`config.mk`:
```
export PLATFORM = ihp-sg13g2
export DESIGN_NAME = dma_channel_regfile
export DESIGN_NICKNAME = d
export VERILOG_FILES = /design/src/rtl/dma_pkg.sv /design/src/rtl/dma_channel_counter.sv /design/src/rtl/dma_channel_regfile.sv
export SDC_FILE = /design/constraint.sdc
export NUM_CORES = 1
export LEC_CHECK = 0
export BUFFER_PORTS_ARGS = -buffer_cell sg13g2_buf_2
export CORE_MARGIN = 25
export CORE_UTILIZATION = 25
export CTS_CLUSTER_DIAMETER = 30
export DETAILED_ROUTE_END_ITERATION = 12
export GPL_TIMING_DRIVEN = 0
export PLACE_DENSITY = 0.41
export SLEW_MARGIN = 10
export SYNTH_ARGS = -nofsm -noshare
export SYNTH_HDL_FRONTEND = slang
export SYNTH_SLANG_ARGS = --single-unit
```
`constraint.sdc`:
```
create_clock -name clk -period 2.5 [get_ports clk]
set_input_delay 0.25 -clock clk [delete_from_list [all_inputs] [get_ports clk]]
set_output_delay 0.25 -clock clk [all_outputs]
set_load 0.03 [all_outputs]
```
`src/rtl/dma_pkg.sv`:
```
// -----------------------------------------------------------------------------
// dma_pkg
// Shared types and constants for the DMA channel register file:
//   - register offsets of the global block (relative to 2*NUM_CH)
//   - transfer-type and operating-mode enums
//   - per-channel mode record and command register layout
//   - helper deciding when a channel's address counter is frozen
// -----------------------------------------------------------------------------
package dma_pkg;

    // Global register offsets, counted from the first address after the
    // per-channel address/count pairs.
    localparam logic [3:0] OFF_CMD      = 4'd0;  // W: command, R: status
    localparam logic [3:0] OFF_REQ      = 4'd1;  // software request
    localparam logic [3:0] OFF_SMASK    = 4'd2;  // single mask bit
    localparam logic [3:0] OFF_MODE     = 4'd3;  // channel mode
    localparam logic [3:0] OFF_CLRPTR   = 4'd4;  // clear byte pointer
    localparam logic [3:0] OFF_MCLR     = 4'd5;  // master clear
    localparam logic [3:0] OFF_CLRMASK  = 4'd6;  // clear all masks
    localparam logic [3:0] OFF_WRMASK   = 4'd7;  // write all masks
    localparam logic [3:0] OFF_TEMP     = 4'd8;  // temporary (reads 0)

    typedef enum logic [1:0] {
        XFER_VERIFY  = 2'd0,
        XFER_WRITE   = 2'd1,
        XFER_READ    = 2'd2,
        XFER_ILLEGAL = 2'd3
    } xfer_type_e;

    typedef enum logic [1:0] {
        MODE_DEMAND  = 2'd0,
        MODE_SINGLE  = 2'd1,
        MODE_BLOCK   = 2'd2,
        MODE_CASCADE = 2'd3
    } op_mode_e;

    // Field order matches the packed mode output {type, autoinit, dec, mode}.
    typedef struct packed {
        xfer_type_e xtype;
        logic       autoinit;
        logic       dec;
        op_mode_e   op;
    } mode_t;

    // Bits 7:6 together freeze channel 0's address (memory-to-memory source).
    typedef struct packed {
        logic       hold_en;    // bit 7
        logic       hold_sel;   // bit 6
        logic [5:0] rsvd;       // bits 5:0, stored and exported only
    } command_t;

    // Channel 0 keeps a fixed address while both hold bits are set.
    function automatic logic addr_hold(input command_t cmd, input logic is_ch0);
        return cmd.hold_en & cmd.hold_sel & is_ch0;
    endfunction

endpackage

```
`src/rtl/dma_channel_counter.sv`:
```
// -----------------------------------------------------------------------------
// dma_channel_counter
// One DMA channel's base/current address and word-count registers.
// Ports:
//   clk, reset_n   clock, asynchronous active-low reset
//   srst           synchronous clear (master clear)
//   byte_sel       byte lane for CPU writes (0 = LSB)
//   wr_addr/wr_cnt CPU write strobe for address / count register
//   wr_data        CPU write byte
//   step           one word transferred on this channel
//   dec, hold      address direction / address freeze
//   autoinit       reload current from base on terminal count
//   cur_addr/cur_cnt  current registers
//   tc_hit         combinational: this step takes count from 0 to all ones
// -----------------------------------------------------------------------------
module dma_channel_counter
    import dma_pkg::*;
#(
    parameter int ADDR_W = 16,
    parameter int DATA_W = 8,
    parameter int PTR_W  = 1
) (
    input  logic              clk,
    input  logic              reset_n,
    input  logic              srst,
    input  logic [PTR_W-1:0]  byte_sel,
    input  logic              wr_addr,
    input  logic              wr_cnt,
    input  logic [DATA_W-1:0] wr_data,
    input  logic              step,
    input  logic              dec,
    input  logic              hold,
    input  logic              autoinit,
    output logic [ADDR_W-1:0] cur_addr,
    output logic [ADDR_W-1:0] cur_cnt,
    output logic              tc_hit
);

    localparam int NBYTES = ADDR_W / DATA_W;
    localparam logic [ADDR_W-1:0] ZERO = {ADDR_W{1'b0}};
    localparam logic [ADDR_W-1:0] ONE  = {{(ADDR_W-1){1'b0}}, 1'b1};

    logic [ADDR_W-1:0] base_addr_r;
    logic [ADDR_W-1:0] base_cnt_r;
    logic [ADDR_W-1:0] cur_addr_r;
    logic [ADDR_W-1:0] cur_cnt_r;
    logic              step_s;

    // A CPU write to either current register wins over a same-cycle step.
    assign step_s   = step & ~(wr_addr | wr_cnt);
    assign tc_hit   = step_s & (cur_cnt_r == ZERO);
    assign cur_addr = cur_addr_r;
    assign cur_cnt  = cur_cnt_r;

    // Base/current registers: bytewise CPU load, transfer step, autoinit reload.
    always_ff @(posedge clk or negedge reset_n) begin
        if (!reset_n) begin
            base_addr_r <= ZERO;
            base_cnt_r  <= ZERO;
            cur_addr_r  <= ZERO;
            cur_cnt_r   <= ZERO;
        end else if (srst) begin
            base_addr_r <= ZERO;
            base_cnt_r  <= ZERO;
            cur_addr_r  <= ZERO;
            cur_cnt_r   <= ZERO;
        end else begin
            for (int b = 0; b < NBYTES; b++) begin
                if (byte_sel == PTR_W'(b)) begin
                    if (wr_addr) begin
                        base_addr_r[b*DATA_W +: DATA_W] <= wr_data;
                        cur_addr_r[b*DATA_W +: DATA_W]  <= wr_data;
                    end
                    if (wr_cnt) begin
                        base_cnt_r[b*DATA_W +: DATA_W] <= wr_data;
                        cur_cnt_r[b*DATA_W +: DATA_W]  <= wr_data;
                    end
                end
            end
            if (step_s) begin
                if (tc_hit && autoinit) begin
                    cur_addr_r <= base_addr_r;
                    cur_cnt_r  <= base_cnt_r;
                end else begin
                    cur_cnt_r <= cur_cnt_r - ONE;
                    if (!hold) begin
                        cur_addr_r <= dec ? (cur_addr_r - ONE) : (cur_addr_r + ONE);
                    end
                end
            end
        end
    end

endmodule

```
`src/rtl/dma_channel_regfile.sv`:
```
// -----------------------------------------------------------------------------
// dma_channel_regfile
// DMA controller register file: NUM_CH channel counters plus command, mode,
// mask, request and status registers, accessed bytewise via a byte pointer.
// Ports:
//   clk, reset_n       clock, asynchronous active-low reset
//   reg_wr, reg_rd     one-cycle CPU write / read strobes
//   reg_addr, wr_data  register select and write byte
//   rd_data            read byte, valid the cycle after reg_rd
//   xfer_step, xfer_ch one word moved on channel xfer_ch
//   cur_addr           current address of xfer_ch (combinational)
//   tc                 one-cycle terminal-count pulse
//   command, mode, mask, sw_req, tc_status   register contents
// -----------------------------------------------------------------------------
module dma_channel_regfile
    import dma_pkg::*;
#(
    parameter  int NUM_CH = 4,
    parameter  int ADDR_W = 16,
    parameter  int DATA_W = 8,
    localparam int NBYTES = ADDR_W / DATA_W,
    localparam int REG_AW = $clog2(2*NUM_CH+9),
    localparam int CH_W   = (NUM_CH > 1) ? $clog2(NUM_CH) : 1
) (
    input  logic                clk,
    input  logic                reset_n,
    input  logic                reg_wr,
    input  logic                reg_rd,
    input  logic [REG_AW-1:0]   reg_addr,
    input  logic [DATA_W-1:0]   wr_data,
    output logic [DATA_W-1:0]   rd_data,
    input  logic                xfer_step,
    input  logic [CH_W-1:0]     xfer_ch,
    output logic [ADDR_W-1:0]   cur_addr,
    output logic                tc,
    output logic [7:0]          command,
    output logic [NUM_CH*6-1:0] mode,
    output logic [NUM_CH-1:0]   mask,
    output logic [NUM_CH-1:0]   sw_req,
    output logic [NUM_CH-1:0]   tc_status
);

    localparam int PTR_W = (NBYTES > 1) ? $clog2(NBYTES) : 1;
    localparam int GBASE = 2 * NUM_CH;

    logic [PTR_W-1:0]  ptr_r;
    command_t          command_r;
    mode_t             mode_r [NUM_CH];
    logic [NUM_CH-1:0] mask_r, sw_req_r, tc_status_r;
    logic              tc_r;
    logic [DATA_W-1:0] rd_data_r;

    logic              is_chan_s, goff_vld_s;
    logic [CH_W-1:0]   reg_ch_s, wch_s;
    logic [3:0]        goff_s;
    logic              wr_cmd_s, wr_req_s, wr_smask_s, wr_mode_s, wr_clrptr_s;
    logic              wr_mclr_s, wr_clrmask_s, wr_wrmask_s, rd_status_s;
    logic [NUM_CH-1:0] wr_addr_s, wr_cnt_s, ch_step_s, tc_hit_s;
    logic [ADDR_W-1:0] ch_addr_s [NUM_CH];
    logic [ADDR_W-1:0] ch_cnt_s  [NUM_CH];
    logic [ADDR_W-1:0] sel_word_s;
    logic [DATA_W-1:0] status_s, rd_next_s;
    logic [NUM_CH-1:0] mask_n_s, req_n_s, tcs_n_s;

    // Split the register address into a channel register or a global offset.
    always_comb begin
        is_chan_s  = 1'b0;
        goff_vld_s = 1'b0;
        reg_ch_s   = CH_W'(reg_addr >> 1);
        goff_s     = 4'd0;
        if (int'(reg_addr) < GBASE) begin
            is_chan_s = 1'b1;
        end else if (int'(reg_addr) <= GBASE + int'(OFF_TEMP)) begin
            goff_vld_s = 1'b1;
            goff_s     = 4'(int'(reg_addr) - GBASE);
        end else begin
            goff_vld_s = 1'b0;
        end
    end

    // Global register strobes.
    always_comb begin
        wr_cmd_s     = 1'b0;
        wr_req_s     = 1'b0;
        wr_smask_s   = 1'b0;
        wr_mode_s    = 1'b0;
        wr_clrptr_s  = 1'b0;
        wr_mclr_s    = 1'b0;
        wr_clrmask_s = 1'b0;
        wr_wrmask_s  = 1'b0;
        rd_status_s  = 1'b0;
        if (goff_vld_s) begin
            case (goff_s)
                OFF_CMD:     begin wr_cmd_s = reg_wr; rd_status_s = reg_rd; end
                OFF_REQ:     wr_req_s     = reg_wr;
                OFF_SMASK:   wr_smask_s   = reg_wr;
                OFF_MODE:    wr_mode_s    = reg_wr;
                OFF_CLRPTR:  wr_clrptr_s  = reg_wr;
                OFF_MCLR:    wr_mclr_s    = reg_wr;
                OFF_CLRMASK: wr_clrmask_s = reg_wr;
                OFF_WRMASK:  wr_wrmask_s  = reg_wr;
                default:     wr_cmd_s     = 1'b0;
            endcase
        end else begin
            wr_cmd_s = 1'b0;
        end
    end

    // Per-channel write and step strobes.
    always_comb begin
        for (int c = 0; c < NUM_CH; c++) begin
            wr_addr_s[c] = reg_wr & is_chan_s & (reg_ch_s == CH_W'(c)) & ~reg_addr[0];
            wr_cnt_s[c]  = reg_wr & is_chan_s & (reg_ch_s == CH_W'(c)) &  reg_addr[0];
            ch_step_s[c] = xfer_step & (xfer_ch == CH_W'(c));
        end
    end

    for (genvar g = 0; g < NUM_CH; g++) begin : g_ch
        dma_channel_counter #(
            .ADDR_W (ADDR_W),
            .DATA_W (DATA_W),
            .PTR_W  (PTR_W)
        ) u_counter (
            .clk      (clk),
            .reset_n  (reset_n),
            .srst     (wr_mclr_s),
            .byte_sel (ptr_r),
            .wr_addr  (wr_addr_s[g]),
            .wr_cnt   (wr_cnt_s[g]),
            .wr_data  (wr_data),
            .step     (ch_step_s[g]),
            .dec      (mode_r[g].dec),
            .hold     (addr_hold(command_r, (g == 0))),
            .autoinit (mode_r[g].autoinit),
            .cur_addr (ch_addr_s[g]),
            .cur_cnt  (ch_cnt_s[g]),
            .tc_hit   (tc_hit_s[g])
        );
        assign mode[g*6 +: 6] = mode_r[g];
    end

    // Current address of the channel being serviced.
    always_comb begin
        cur_addr = {ADDR_W{1'b0}};
        if (int'(xfer_ch) < NUM_CH) begin
            cur_addr = ch_addr_s[xfer_ch];
        end else begin
            cur_addr = {ADDR_W{1'b0}};
        end
    end

    // Read mux: channel byte at the pointer, status, everything else zero.
    always_comb begin
        status_s   = DATA_W'({sw_req_r, tc_status_r});
        sel_word_s = {ADDR_W{1'b0}};
        rd_next_s  = {DATA_W{1'b0}};
        if (is_chan_s) begin
            sel_word_s = reg_addr[0] ? ch_cnt_s[reg_ch_s] : ch_addr_s[reg_ch_s];
            rd_next_s  = DATA_W'(sel_word_s >> (int'(ptr_r) * DATA_W));
        end else if (goff_vld_s && (goff_s == OFF_CMD)) begin
            rd_next_s = status_s;
        end else begin
            rd_next_s = {DATA_W{1'b0}};
        end
    end

    // Next mask/request/status: CPU writes first, then terminal-count effects,
    // so a TC set wins over a same-cycle mask write or status-read clear.
    always_comb begin
        wch_s = wr_data[CH_W-1:0];
        if (wr_smask_s && (int'(wch_s) < NUM_CH)) begin
            mask_n_s        = mask_r;
            mask_n_s[wch_s] = wr_data[2];
        end else if (wr_clrmask_s) begin
            mask_n_s = {NUM_CH{1'b0}};
        end else if (wr_wrmask_s) begin
            mask_n_s = wr_data[NUM_CH-1:0];
        end else begin
            mask_n_s = mask_r;
        end
        if (wr_req_s && (int'(wch_s) < NUM_CH)) begin
            req_n_s        = sw_req_r;
            req_n_s[wch_s] = wr_data[2];
        end else begin
            req_n_s = sw_req_r;
        end
        tcs_n_s = rd_status_s ? {NUM_CH{1'b0}} : tc_status_r;
        for (int c = 0; c < NUM_CH; c++) begin
            tcs_n_s[c]  = tcs_n_s[c] | tc_hit_s[c];
            mask_n_s[c] = mask_n_s[c] | (tc_hit_s[c] & ~mode_r[c].autoinit);
            req_n_s[c]  = req_n_s[c] & ~(tc_hit_s[c] & ~mode_r[c].autoinit);
        end
    end

    // Global registers, byte pointer, read data and TC pulse.
    always_ff @(posedge clk or negedge reset_n) begin
        if (!reset_n) begin
            ptr_r       <= {PTR_W{1'b0}};
            command_r   <= command_t'(8'd0);
            mask_r      <= {NUM_CH{1'b1}};
            sw_req_r    <= {NUM_CH{1'b0}};
            tc_status_r <= {NUM_CH{1'b0}};
            tc_r        <= 1'b0;
            rd_data_r   <= {DATA_W{1'b0}};
            for (int c = 0; c < NUM_CH; c++) mode_r[c] <= mode_t'(6'd0);
        end else if (wr_mclr_s) begin
            ptr_r       <= {PTR_W{1'b0}};
            command_r   <= command_t'(8'd0);
            mask_r      <= {NUM_CH{1'b1}};
            sw_req_r    <= {NUM_CH{1'b0}};
            tc_status_r <= {NUM_CH{1'b0}};
            tc_r        <= 1'b0;
            rd_data_r   <= {DATA_W{1'b0}};
            for (int c = 0; c < NUM_CH; c++) mode_r[c] <= mode_t'(6'd0);
        end else begin
            if (wr_clrptr_s) begin
                ptr_r <= {PTR_W{1'b0}};
            end else if (is_chan_s && (reg_wr || reg_rd)) begin
                ptr_r <= (int'(ptr_r) == NBYTES - 1) ? {PTR_W{1'b0}} : ptr_r + PTR_W'(1'b1);
            end
            if (wr_cmd_s) command_r <= command_t'(wr_data[7:0]);
            // Mode channel field is wr_data[1:0]; channels above 3 are not addressable.
            for (int c = 0; c < NUM_CH; c++) begin
                if (wr_mode_s && (wr_data[1:0] == 2'(c))) mode_r[c] <= mode_t'(wr_data[7:2]);
            end
            if (reg_rd) rd_data_r <= rd_next_s;
            mask_r      <= mask_n_s;
            sw_req_r    <= req_n_s;
            tc_status_r <= tcs_n_s;
            tc_r        <= |tc_hit_s;
        end
    end

    assign rd_data   = rd_data_r;
    assign tc        = tc_r;
    assign command   = command_r;
    assign mask      = mask_r;
    assign sw_req    = sw_req_r;
    assign tc_status = tc_status_r;

endmodule

```
==> impl_metrics.tcl, run 1 <==
set metrics [dict create \
    outcome "finished, violations left" \
    violations "fanout limit" \
    cts_tree "built" \
    grt_usage_pct 9.62 \
    dp_hpwl_mm 116 \
    globalRoutemetal3Util_pct 16.4 \
    antennaDiodeCount 0 \
    worstMarginPinSlew_ns 0.672 \
    fin_worst_skew_ns 0.0212 \
    netlist_instances 2452 \
    synth.avg_cell_area_sq_um 15.4 \
    hp-class "in2reg" \
    initialDrtViolationCount 1671 \
    fanout_violations 1 \
    final_hold_viol_count 0 \
    die_area_sq_um 192000 \
    drt_pass1_iterations 5 \
    synth_cell_type_count 35 \
    antenna_found_initial 4 \
    power_density_nw_per_um2 584 \
    p_leak_nw 6670 \
    end_kind "flop" \
    antenna_left 0 \
    power_frac_seq_pct 31.4 \
    fmax_mhz 432 \
    yosysWarnings 1 \
    vias 20900 \
    switching_power_mw 7.11 \
    cts_made_buffers 165 \
    cp_data_required_time_ns 2.76 \
    critPathArrivalTime_ns 2.57 \
    metal2_usage_pct 21.7 \
    setup_tns_ns 0 \
    avgViaCountPerCell 7.00 \
    die_h_um 438 \
    clock_latency_ns 0.40 \
    p_clk_share_pct 48.5 \
    path_class "in2reg" \
    dp_slack_ns -0.801 \
    overflow 0 \
    die_x_um 438 \
    max_slew_margin_pct 73.2 \
    syn_area_sq_um 37700 \
    fin_ws_ns 0.186 \
    tap_cells 0 \
    period_share_pct 92.6 \
    vdd_drop_max_v 0.0192 \
    cts_buffer_depth 4 \
    cts_setup_buffers 0 \
    drive_gt1_share_pct 17.8 \
    grt_pass1_wl_mm 196 \
    p_comb_share_pct 20.1 \
    drv_cap 0 \
    p_sw_share_pct 25.1 \
    grt_max_degree 17 \
    ys_ff_latch 310 \
    slew_viol_final 0 \
    ys_seq_area_share_pct 40.3 \
    htreeDepth 5 \
    initial_utilization_pct 25.2 \
    startpoint "reg_addr[0]" \
    intPower_mw 21.2 \
    row_count 102 \
    grt_pass1_vias 20700 \
    clk_pin_slew_ns 0.02 \
    grt_use_metal4_pct 0.933 \
    postRouteWirelength_mm 144 \
    synth_nets 2472 \
    cp_max_fo 8 \
    fin_crit_ns 2.31 \
    drc_errors 0 \
    layout.nets 2920 \
    hold_start "reg_addr[3]" \
    critical_path.startpoint_type "primary input" \
    grt_setup_unrepaired "no" \
    detail_route.wl_per_cell_um 48.5 \
    placeableCoreArea_sq_um 150000 \
    finalSetupViolCount 0 \
    io_buffers 71 \
    grt-busiest-layer "Metal2" \
    clock-root-buffer "buf_16" \
    r2r_start "g_ch[3].u_counter.cur_cnt[6]$_DFFE_PN0P_" \
    area_delta_synth_final_pct 28.4 \
    io-pin-count 89 \
    postCtsHoldBufs 0 \
    cts.sinks 310 \
    globalplace.congestion 0.518 \
]
## per-stage QoR
| step | instances | power, mW | hold slack [ns] | cell area [sq um] | util, % |
|---|---|---|---|---|---|
| 2_1_floorplan | 2452 | 12.5 | 0.260 | 37700 | - |
| 3_5_place_dp | 2733 | 14.5 | 0.275 | 39900 | 26.7 |
| 5_1_grt | 2980 | 29.1 | 0.0770 | 48400 | 32.4 |
| 4_1_cts | 2980 | 28.2 | 0.0812 | 48400 | 32.4 |
| 6_report | 2980 | 28.3 | 0.138 | 48400 | 32.4 |
| 3_3_place_gp | 2523 | 14.3 | 0.273 | 38300 | 25.6 |
## synth_stat cells, drive strengths merged
library cell | instances | area [sq um]
inv | 86 | 468
or4 | 16 | 232
and4 | 10 | 145
nand4 | 21 | 229
xnor2 | 48 | 697
dfrbpq | 310 | 15200
xor2 | 22 | 319
nand2b | 39 | 354
or2 | 21 | 191
a22oi | 58 | 629
buf | 383 | 3730
or3 | 26 | 330
nor4 | 36 | 490
a221oi | 41 | 595
nor2 | 192 | 1430
and2 | 39 | 354
and3 | 23 | 292
nand3 | 59 | 535
a21o | 78 | 991
mux2 | 68 | 1230
nand2 | 235 | 1710
nand3b | 14 | 178
nor3 | 70 | 700
o21ai | 261 | 2370
a21oi | 214 | 1940
mux4 | 56 | 2130
nor2b | 26 | 236
## registers in the layout (all words and copies together), names as in the netlist, 8 cells and up
signal,count
mode,24
g_ch.u_counter.base_cnt_r,64
rd_data,8
command,8
g_ch.u_counter.cur_cnt,64
g_ch.u_counter.base_addr_r,64
g_ch.u_counter.cur_addr,64
## critical path, cell delays in order
cell	delay, ns
buf_4	0.08
buf_1	0.15
nand3b_1	0.11
buf_1	0.11
nor2_1	0.08
buf_4	0.14
buf_8	0.09
buf_2	0.19
buf_4	0.19
buf_2	0.21
buf_4	0.18
buf_2	0.20
buf_2	0.22
buf_1	0.27
a221oi_1	0.09
## power groups by stage
stage               clock network [mW]  registers [mW]  logic (mW)
finish                            13.7            8.87        5.69
global route                      14.1            8.95        6.11
CTS                               13.7            8.87        5.61
detailed placement                   0            8.91        5.57
global placement                     0            9.00        5.35
floorplan                            0            8.81        3.64
## worst paths after layout
path / slack [ns] / depth (start not counted) / to
max: 0.19 / 15 / g_ch[0].u_counter.cur_addr[7]$_DFF_PN0_
min: 0.14 / 3 / ptr_r$_DFFE_PN0P_
max reg2reg: 0.29 / 12 / g_ch[3].u_counter.cur_cnt[5]$_DFFE_PN0P_
min reg2reg: 0.28 / 2 / g_ch[1].u_counter.base_addr_r[10]$_DFFE_PN0P_
max in group asynchronous: 0.95 / 6 / g_ch[0].u_counter.cur_addr[14]$_DFF_PN0_
min in group asynchronous: 0.58 / 3 / g_ch[1].u_counter.base_cnt_r[10]$_DFFE_PN0P_
## repair_timing
action,in CTS,in global routing
pin swaps,0,0
gates resized for setup,4,1
hold endpoints to repair,0,0
endpoints found under the setup margin,48,6
gates cloned,0,0
## per-layer routing
metal   up-vias  wire, um  share of wire, %
Metal5        -       138             0.096
Metal4       20      8290               5.7
Metal3      756     67700                47
Metal2    10400     68400                47
Metal1     9738         -                 -
## kinds of logic after synthesis
logic type | synth area share [%]
xor+xnor | 2.69
buf+inv | 11.1
compound gates | 17.3
mux | 8.93
flops | 40.3
simple gates | 19.7
## area by class of cell
class                      count  area (sq um)
multi-input combinational   1673         18300
buffer                       383          3730
clock inverter                66           415
fill                        9843        101000
timing repair buffer         281          2180
inverter                      86           468
clock buffer                 181          8120
sequential                   310         15200
## placed cells by master (no fill, tap or decap), types with 14 or more instances in the layout
| master | count |
|---|---|
| mux2_1 | 68 |
| buf_1 | 378 |
| a22oi_1 | 58 |
| nor3_1 | 61 |
| or3_1 | 26 |
| nand2_1 | 233 |
| nor2_1 | 181 |
| a21oi_1 | 214 |
| xor2_1 | 22 |
| nand2b_1 | 39 |
| nand4_1 | 21 |
| mux4_1 | 56 |
| nor4_1 | 27 |
| dfrbpq_1 | 310 |
| buf_8 | 23 |
| nor2b_1 | 26 |
| buf_16 | 178 |
| nand3_1 | 59 |
| xnor2_1 | 48 |
| nand3b_1 | 14 |
| or2_1 | 21 |
| buf_4 | 47 |
| a21o_1 | 78 |
| and2_1 | 39 |
| inv_1 | 121 |
| or4_1 | 16 |
| buf_2 | 219 |
| and3_1 | 23 |
| o21ai_1 | 261 |
| a221oi_1 | 41 |
| inv_2 | 31 |
Note: power is estimated with default switching activity, not from simulation.
==> run 2, diff against run 1 <==
ABC_AREA = 1   (was not set)
==> impl_metrics.tcl, run 2 <==
set metrics [dict create \
    dp_hpwl_mm 105 \
    fin_util_pct 35.1 \
    vdd_drop_max_v 0.0119 \
    final_common_cell "buf_1" \
    io_buffers 80 \
    drt_pass1_iterations 5 \
    tap_cells 0 \
    synth.area.top_cells "dfrbpq_1 43%, o21ai_1 9.5%, nand2_1 8.7%" \
    holdPathStages 5 \
    initialDrtViolationCount 1678 \
    fanout_violations 1 \
    drv_cap 0 \
    cts_tree "built" \
    ys_top_cells_by_count "424 x nand2_1, 368 x o21ai_1, 310 x dfrbpq_1" \
    cts_made_buffers 164 \
    cpMostUsedCell "buf_1" \
    grt_setup_unrepaired "yes" \
    synthSimpleGateAreaFrac_pct 20.8 \
    critical_path.startpoint_type "flop" \
    clk_pin_slew_ns 0.02 \
    detail_route.wl_per_cell_um 40.9 \
    htreeDepth 5 \
    die_x_um 426 \
    synthFlopType "dfrbpq_1" \
    drc_errors 0 \
    area_delta_synth_final_pct 38.3 \
    netlist_instances 2613 \
    final_hold_viol_count 0 \
    avgViaCountPerCell 6.45 \
    grt_max_degree 17 \
    final_cell_mix "533 x buf_1, 417 x nand2_1, 368 x o21ai_1" \
    synth_nets 2633 \
    postRouteWirelength_mm 136 \
    antenna_left 0 \
    grt_usage_pct 9.40 \
    p_leak_nw 6010 \
    row_count 98 \
    cts_buffer_depth 4 \
    antenna_found_initial 5 \
    fin_crit_ns 2.90 \
    placeableCoreArea_sq_um 139000 \
    fin_ws_ns -0.399 \
    clock-root-buffer "buf_16" \
    fmax_mhz 345 \
    synth_comb_area_leader "simple AND/OR/NAND/NOR gates" \
    final_cell_area_sq_um 48800 \
    grt_pass1_wl_mm 184 \
    power_density_nw_per_um2 569 \
    cts.sinks 310 \
    clock_latency_ns 0.40 \
    post-synth-top-count-cell "nand2_1" \
    r2r_cells 38 \
    slowest_delay_ns 0.20 \
    synth_compound_gate_area_share_pct 20.3 \
    overflow 0 \
    syn_area_sq_um 35300 \
    initial_utilization_pct 25.4 \
    hp-class "in2reg" \
    cp_slowest_cell "dfrbpq_2" \
    path_class "reg2reg" \
    ys_ff_latch 310 \
    synthMuxAreaShare_pct 0.720 \
    critPathArrivalTime_ns 3.17 \
    vias 21400 \
    slew_viol_final 0 \
    synth_top_area_share_pct 43.1 \
    yosysTopAreaCell "dfrbpq_1" \
    finalSetupViolCount 54 \
    die_area_sq_um 181000 \
    cp_data_required_time_ns 2.77 \
    drive_gt1_share_pct 16.1 \
    antennaDiodeCount 0 \
    outcome "finished, violations left" \
    synth_xor_area_share_pct 3.87 \
    violations "fanout limit, setup timing" \
    place_area_sq_um 37300 \
    period_share_pct 116 \
    synth_cell_type_count 34 \
    end_kind "flop" \
    synth.avg_cell_area_sq_um 13.5 \
    io-pin-count 89 \
    layout.nets 3267 \
    max_slew_margin_pct 78.5 \
    globalplace.congestion 0.538 \
    worstMarginPinSlew_ns 0.539 \
    yosysWarnings 1 \
    ys_seq_area_share_pct 43.1 \
    grt_pass1_vias 20600 \
    fin_worst_skew_ns 0.0113 \
    die_h_um 426 \
    cp_max_fo 4 \
]
run 2: changes by cell type after synthesis, sizes merged, moves of 29 or more:
| cell | before | now |
|---|---|---|
| mux4 | 56 | 0 |
| nor2 | 192 | 245 |
| and2 | 39 | 10 |
| nor3 | 70 | 20 |
| inv | 86 | 310 |
| xor2 | 22 | 66 |
| a21o | 78 | 34 |
| mux2 | 68 | 14 |
| buf | 383 | 247 |
| o21ai | 261 | 368 |
| nand2 | 235 | 440 |
| nand3 | 59 | 104 |
| nor4 | 36 | 6 |
run 2: worst paths after layout:
check / start / endpoint / slack (ns)
min in group asynchronous: reset_n / sw_req[1]$_DFF_PN0_ / 0.50
max in group asynchronous: reset_n / g_ch[3].u_counter.cur_cnt[7]$_DFFE_PN0P_ / 1.11
setup / recovery: g_ch[1].u_counter.cur_cnt[0]$_DFFE_PN0P_ / g_ch[1].u_counter.cur_cnt[10]$_DFFE_PN0P_ / -0.40
hold reg to reg: command[5]$_DFFE_PN0P_ / command[5]$_DFFE_PN0P_ / 0.29
setup reg to reg: g_ch[1].u_counter.cur_cnt[0]$_DFFE_PN0P_ / g_ch[1].u_counter.cur_cnt[10]$_DFFE_PN0P_ / -0.40
hold / removal: reg_addr[4] / ptr_r$_DFFE_PN0P_ / 0.18
run 2: per-stage QoR:
step                cells  setup TNS [ns]  total power [mW]  hold WS (ns)  worst slack (ns)
global placement     2693         -758.50              13.9         0.282             -2.27
CTS                  3186           -4.30              27.5         0.122            -0.261
floorplan            2613               0              12.1         0.273             0.349
finish               3319           -6.42              27.7         0.176            -0.399
detailed placement   2868         -203.28              13.9         0.286             -1.41
global route         3319          -20.19              28.6         0.134            -0.567
run 2: final cells by class:
cell class | instances | area (sq um)
fillers | 9042 | 90100
multi-input cells | 1746 | 16300
plain buffers | 238 | 2200
repair buffers | 477 | 4780
flip-flops and latches | 310 | 15200
inverters | 310 | 1800
clock inverters | 59 | 354
clock buffers | 179 | 8080
run 2: logic make-up after synthesis:
kind of cell / count (synthesis)
multiplexers: 14
XOR/XNOR: 94
buffers and inverters: 557
AND/OR/NAND/NOR: 911
flip-flops: 310
AO/OA/AOI/OAI: 727
run 2: power by group:
part,switching [mW],internal [mW]
Combinational,3.14,1.65
Clock,3.17,10.4
Sequential,0.551,8.82
Total,6.86,20.9
run 2: critical path, delay by kind of cell, from the launching register on:
kind                   cells  cell delay (ns)
buffers and inverters     24             1.66
and+or+nand+nor           11             0.70
AOI/OAI and AO/OA          3             0.22
DFF                        1             0.20
run 2: per-layer routing:
metal	vias up	wire (um)	part of all wire, %	global-route usage [%]
Metal3	955	64800	48	16.5
Metal4	84	10100	7.4	1.21
Metal5	-	1120	0.83	0.184
Metal1	10200	-	-	-
Metal2	10200	59800	44	20.1
run 2: what timing repair did:
action                                 CTS  global route
setup buffers                           80           159
hold buffers                             2             0
pin swaps                               23            69
setup endpoints to repair              241           211
resized for setup                      100           126
endpoints found under the hold margin    2             0
==> run 3, diff against run 2 <==
==> constraint.sdc (replaced) <==
create_clock -name clk -period 2.5 [get_ports clk]
set_input_delay 0 -clock clk [delete_from_list [all_inputs] [get_ports clk]]
set_output_delay 0 -clock clk [all_outputs]
set_load 0.03 [all_outputs]
==> impl_metrics.tcl, run 3 (synthesis results as in run 2) <==
set metrics [dict create \
    path_class "reg2reg" \
    final_cell_mix "585 x buf_1, 413 x nand2_1, 368 x o21ai_1" \
    initialDrtViolationCount 1749 \
    cpMostUsedCell "buf_1" \
    r2r_cells 37 \
    cp_data_required_time_ns 2.76 \
    slowest_delay_ns 0.20 \
    area_delta_synth_final_pct 40.1 \
    tap_cells 0 \
    clock-root-buffer "buf_16" \
    grt_pass1_wl_mm 183 \
    detail_route.wl_per_cell_um 40.6 \
    clk_pin_slew_ns 0.02 \
    grt_pass1_vias 20500 \
    place_area_sq_um 37300 \
    cts.sinks 310 \
    setup_tns_ns -11.00 \
    fin_ws_ns -0.338 \
    globalplace.congestion 0.538 \
    critical_path.startpoint_type "flop" \
    p_leak_nw 5980 \
    row_count 98 \
    finalSetupViolCount 85 \
    path_buf_inv 25 \
    hp-class "in2reg" \
    die_area_sq_um 181000 \
    cts_buffer_depth 4 \
    startpoint "g_ch[1].u_counter.cur_cnt[0]$_DFFE_PN0P_" \
    drc_errors 0 \
    io-pin-count 89 \
    violations "fanout limit, setup timing" \
    avgViaCountPerCell 6.47 \
    cp_max_fo 4 \
    layout.nets 3322 \
    fmax_mhz 352 \
    fin_worst_skew_ns 0.0101 \
    grt_setup_unrepaired "yes" \
    final_cell_area_sq_um 49400 \
    antenna_found_initial 4 \
    grt_max_degree 17 \
    hold_start "reg_wr" \
    die_x_um 426 \
    antenna_left 0 \
    multiInputGateArea_sq_um 16500 \
    placeableCoreArea_sq_um 139000 \
    outcome "finished, violations left" \
    fin_crit_ns 2.84 \
    fill_cells 9001 \
    end_kind "flop" \
    vdd_drop_max_v 0.0117 \
    final_hold_viol_count 0 \
    io_buffers 80 \
    overflow 0 \
    cp_slowest_cell "dfrbpq_2" \
    final_common_cell "buf_1" \
    critPathArrivalTime_ns 3.10 \
    grt_usage_pct 9.35 \
    holdPathStages 4 \
    slew_viol_final 0 \
    r2r-end "g_ch[1].u_counter.cur_cnt[9]$_DFFE_PN0P_" \
    htreeDepth 5 \
    drt_pass1_iterations 5 \
    whs_ns 0.0336 \
    max_slew_margin_pct 78.7 \
    die_h_um 426 \
    postRouteWirelength_mm 137 \
    crit_family "buffers and inverters" \
    antennaDiodeCount 0 \
    holdPathEnd "ptr_r$_DFFE_PN0P_" \
    initial_utilization_pct 25.4 \
    vias 21800 \
    clock_latency_ns 0.40 \
    r2r_slack_ns -0.34 \
    power_density_nw_per_um2 564 \
    cts_tree "built" \
    seqCellArea_sq_um 15200 \
    r2r_start "g_ch[1].u_counter.cur_cnt[0]$_DFFE_PN0P_" \
    drv_cap 0 \
    worstMarginPinSlew_ns 0.535 \
    fanout_violations 1 \
    drive_gt1_share_pct 16.3 \
    cts_made_buffers 164 \
    dp_hpwl_mm 105 \
    period_share_pct 114 \
]
[run 3: changes by cell type in the layout (fill, tap and decap cells not counted), moves of 8 or more]
cell,previous run,this run
buf_4,16,8
a21oi_2,35,53
buf_1,533,585
a21oi_1,157,139
dlygate4sd3_1,2,11
[run 3: stage by stage]
step	power [mW]	util, %	setup WS [ns]	instances
after floorplan	12.1	-	0.349	2613
after global placement	13.9	25.9	-2.02	2693
after detailed placement	13.9	26.8	-1.16	2868
after CTS	27.5	33.6	-0.261	3153
after global routing	28.8	35.6	-0.500	3374
final	27.9	35.6	-0.338	3374
[run 3: worst reg2reg max path, delay by kind of cell, from the launching register on]
| kind | cells | stage delay (ns) |
|---|---|---|
| buffers and inverters | 25 | 1.59 |
| and+or+nand+nor | 9 | 0.61 |
| AOI/OAI and AO/OA | 3 | 0.31 |
| DFF | 1 | 0.20 |
[run 3: where the power goes]
part           internal, mW  switching, mW  total (mW)
sequential             8.82          0.549        9.37
combinational          1.73           3.21        4.94
clock                  10.4           3.16        13.6
total                  20.9           6.92        27.9
[run 3: routing by layer]
layer	wire [um]	vias to the layer above	GRT usage [%]
Metal1	-	10300	-
Metal5	1160	-	0.184
Metal2	61300	10400	20.1
Metal4	9480	85	1.04
Metal3	65100	1057	16.5
[run 3: timing repair]
action / 4_1_cts / 5_1_grt
cloned: 0 / 0
pin swaps: 24 / 82
setup buffers: 37 / 240
hold buffers: 11 / 0
gates resized for setup: 107 / 130
endpoints found under the hold margin: 25 / 0
endpoints found under the setup margin: 218 / 206
[run 3: final cells by class]
cell class | count | share of cell area (%)
clock inverters | 59 | 0.716
flip-flops and latches | 310 | 30.8
repair buffers | 530 | 10.6
plain buffers | 240 | 4.61
multi-input cells | 1746 | 33.3
inverters | 310 | 3.62
clock buffers | 179 | 16.3
[run 3: worst max path at each step]
| stage | endpoint | slack, ns | cells after the start |
|---|---|---|---|
| floorplan | g_ch[3].u_counter.cur_addr[3]$_DFFE_PN0P_ | 0.35 | 30 |
| global placement | g_ch[2].u_counter.cur_addr[11]$_DFFE_PN0P_ | -2.02 | 1 |
| detailed placement | mode[17]$_DFFE_PN0P_ | -1.16 | 16 |
| CTS | g_ch[1].u_counter.cur_cnt[13]$_DFFE_PN0P_ | -0.26 | 31 |
| global route | g_ch[1].u_counter.cur_cnt[13]$_DFFE_PN0P_ | -0.50 | 31 |
| finish | g_ch[1].u_counter.cur_cnt[9]$_DFFE_PN0P_ | -0.34 | 37 |
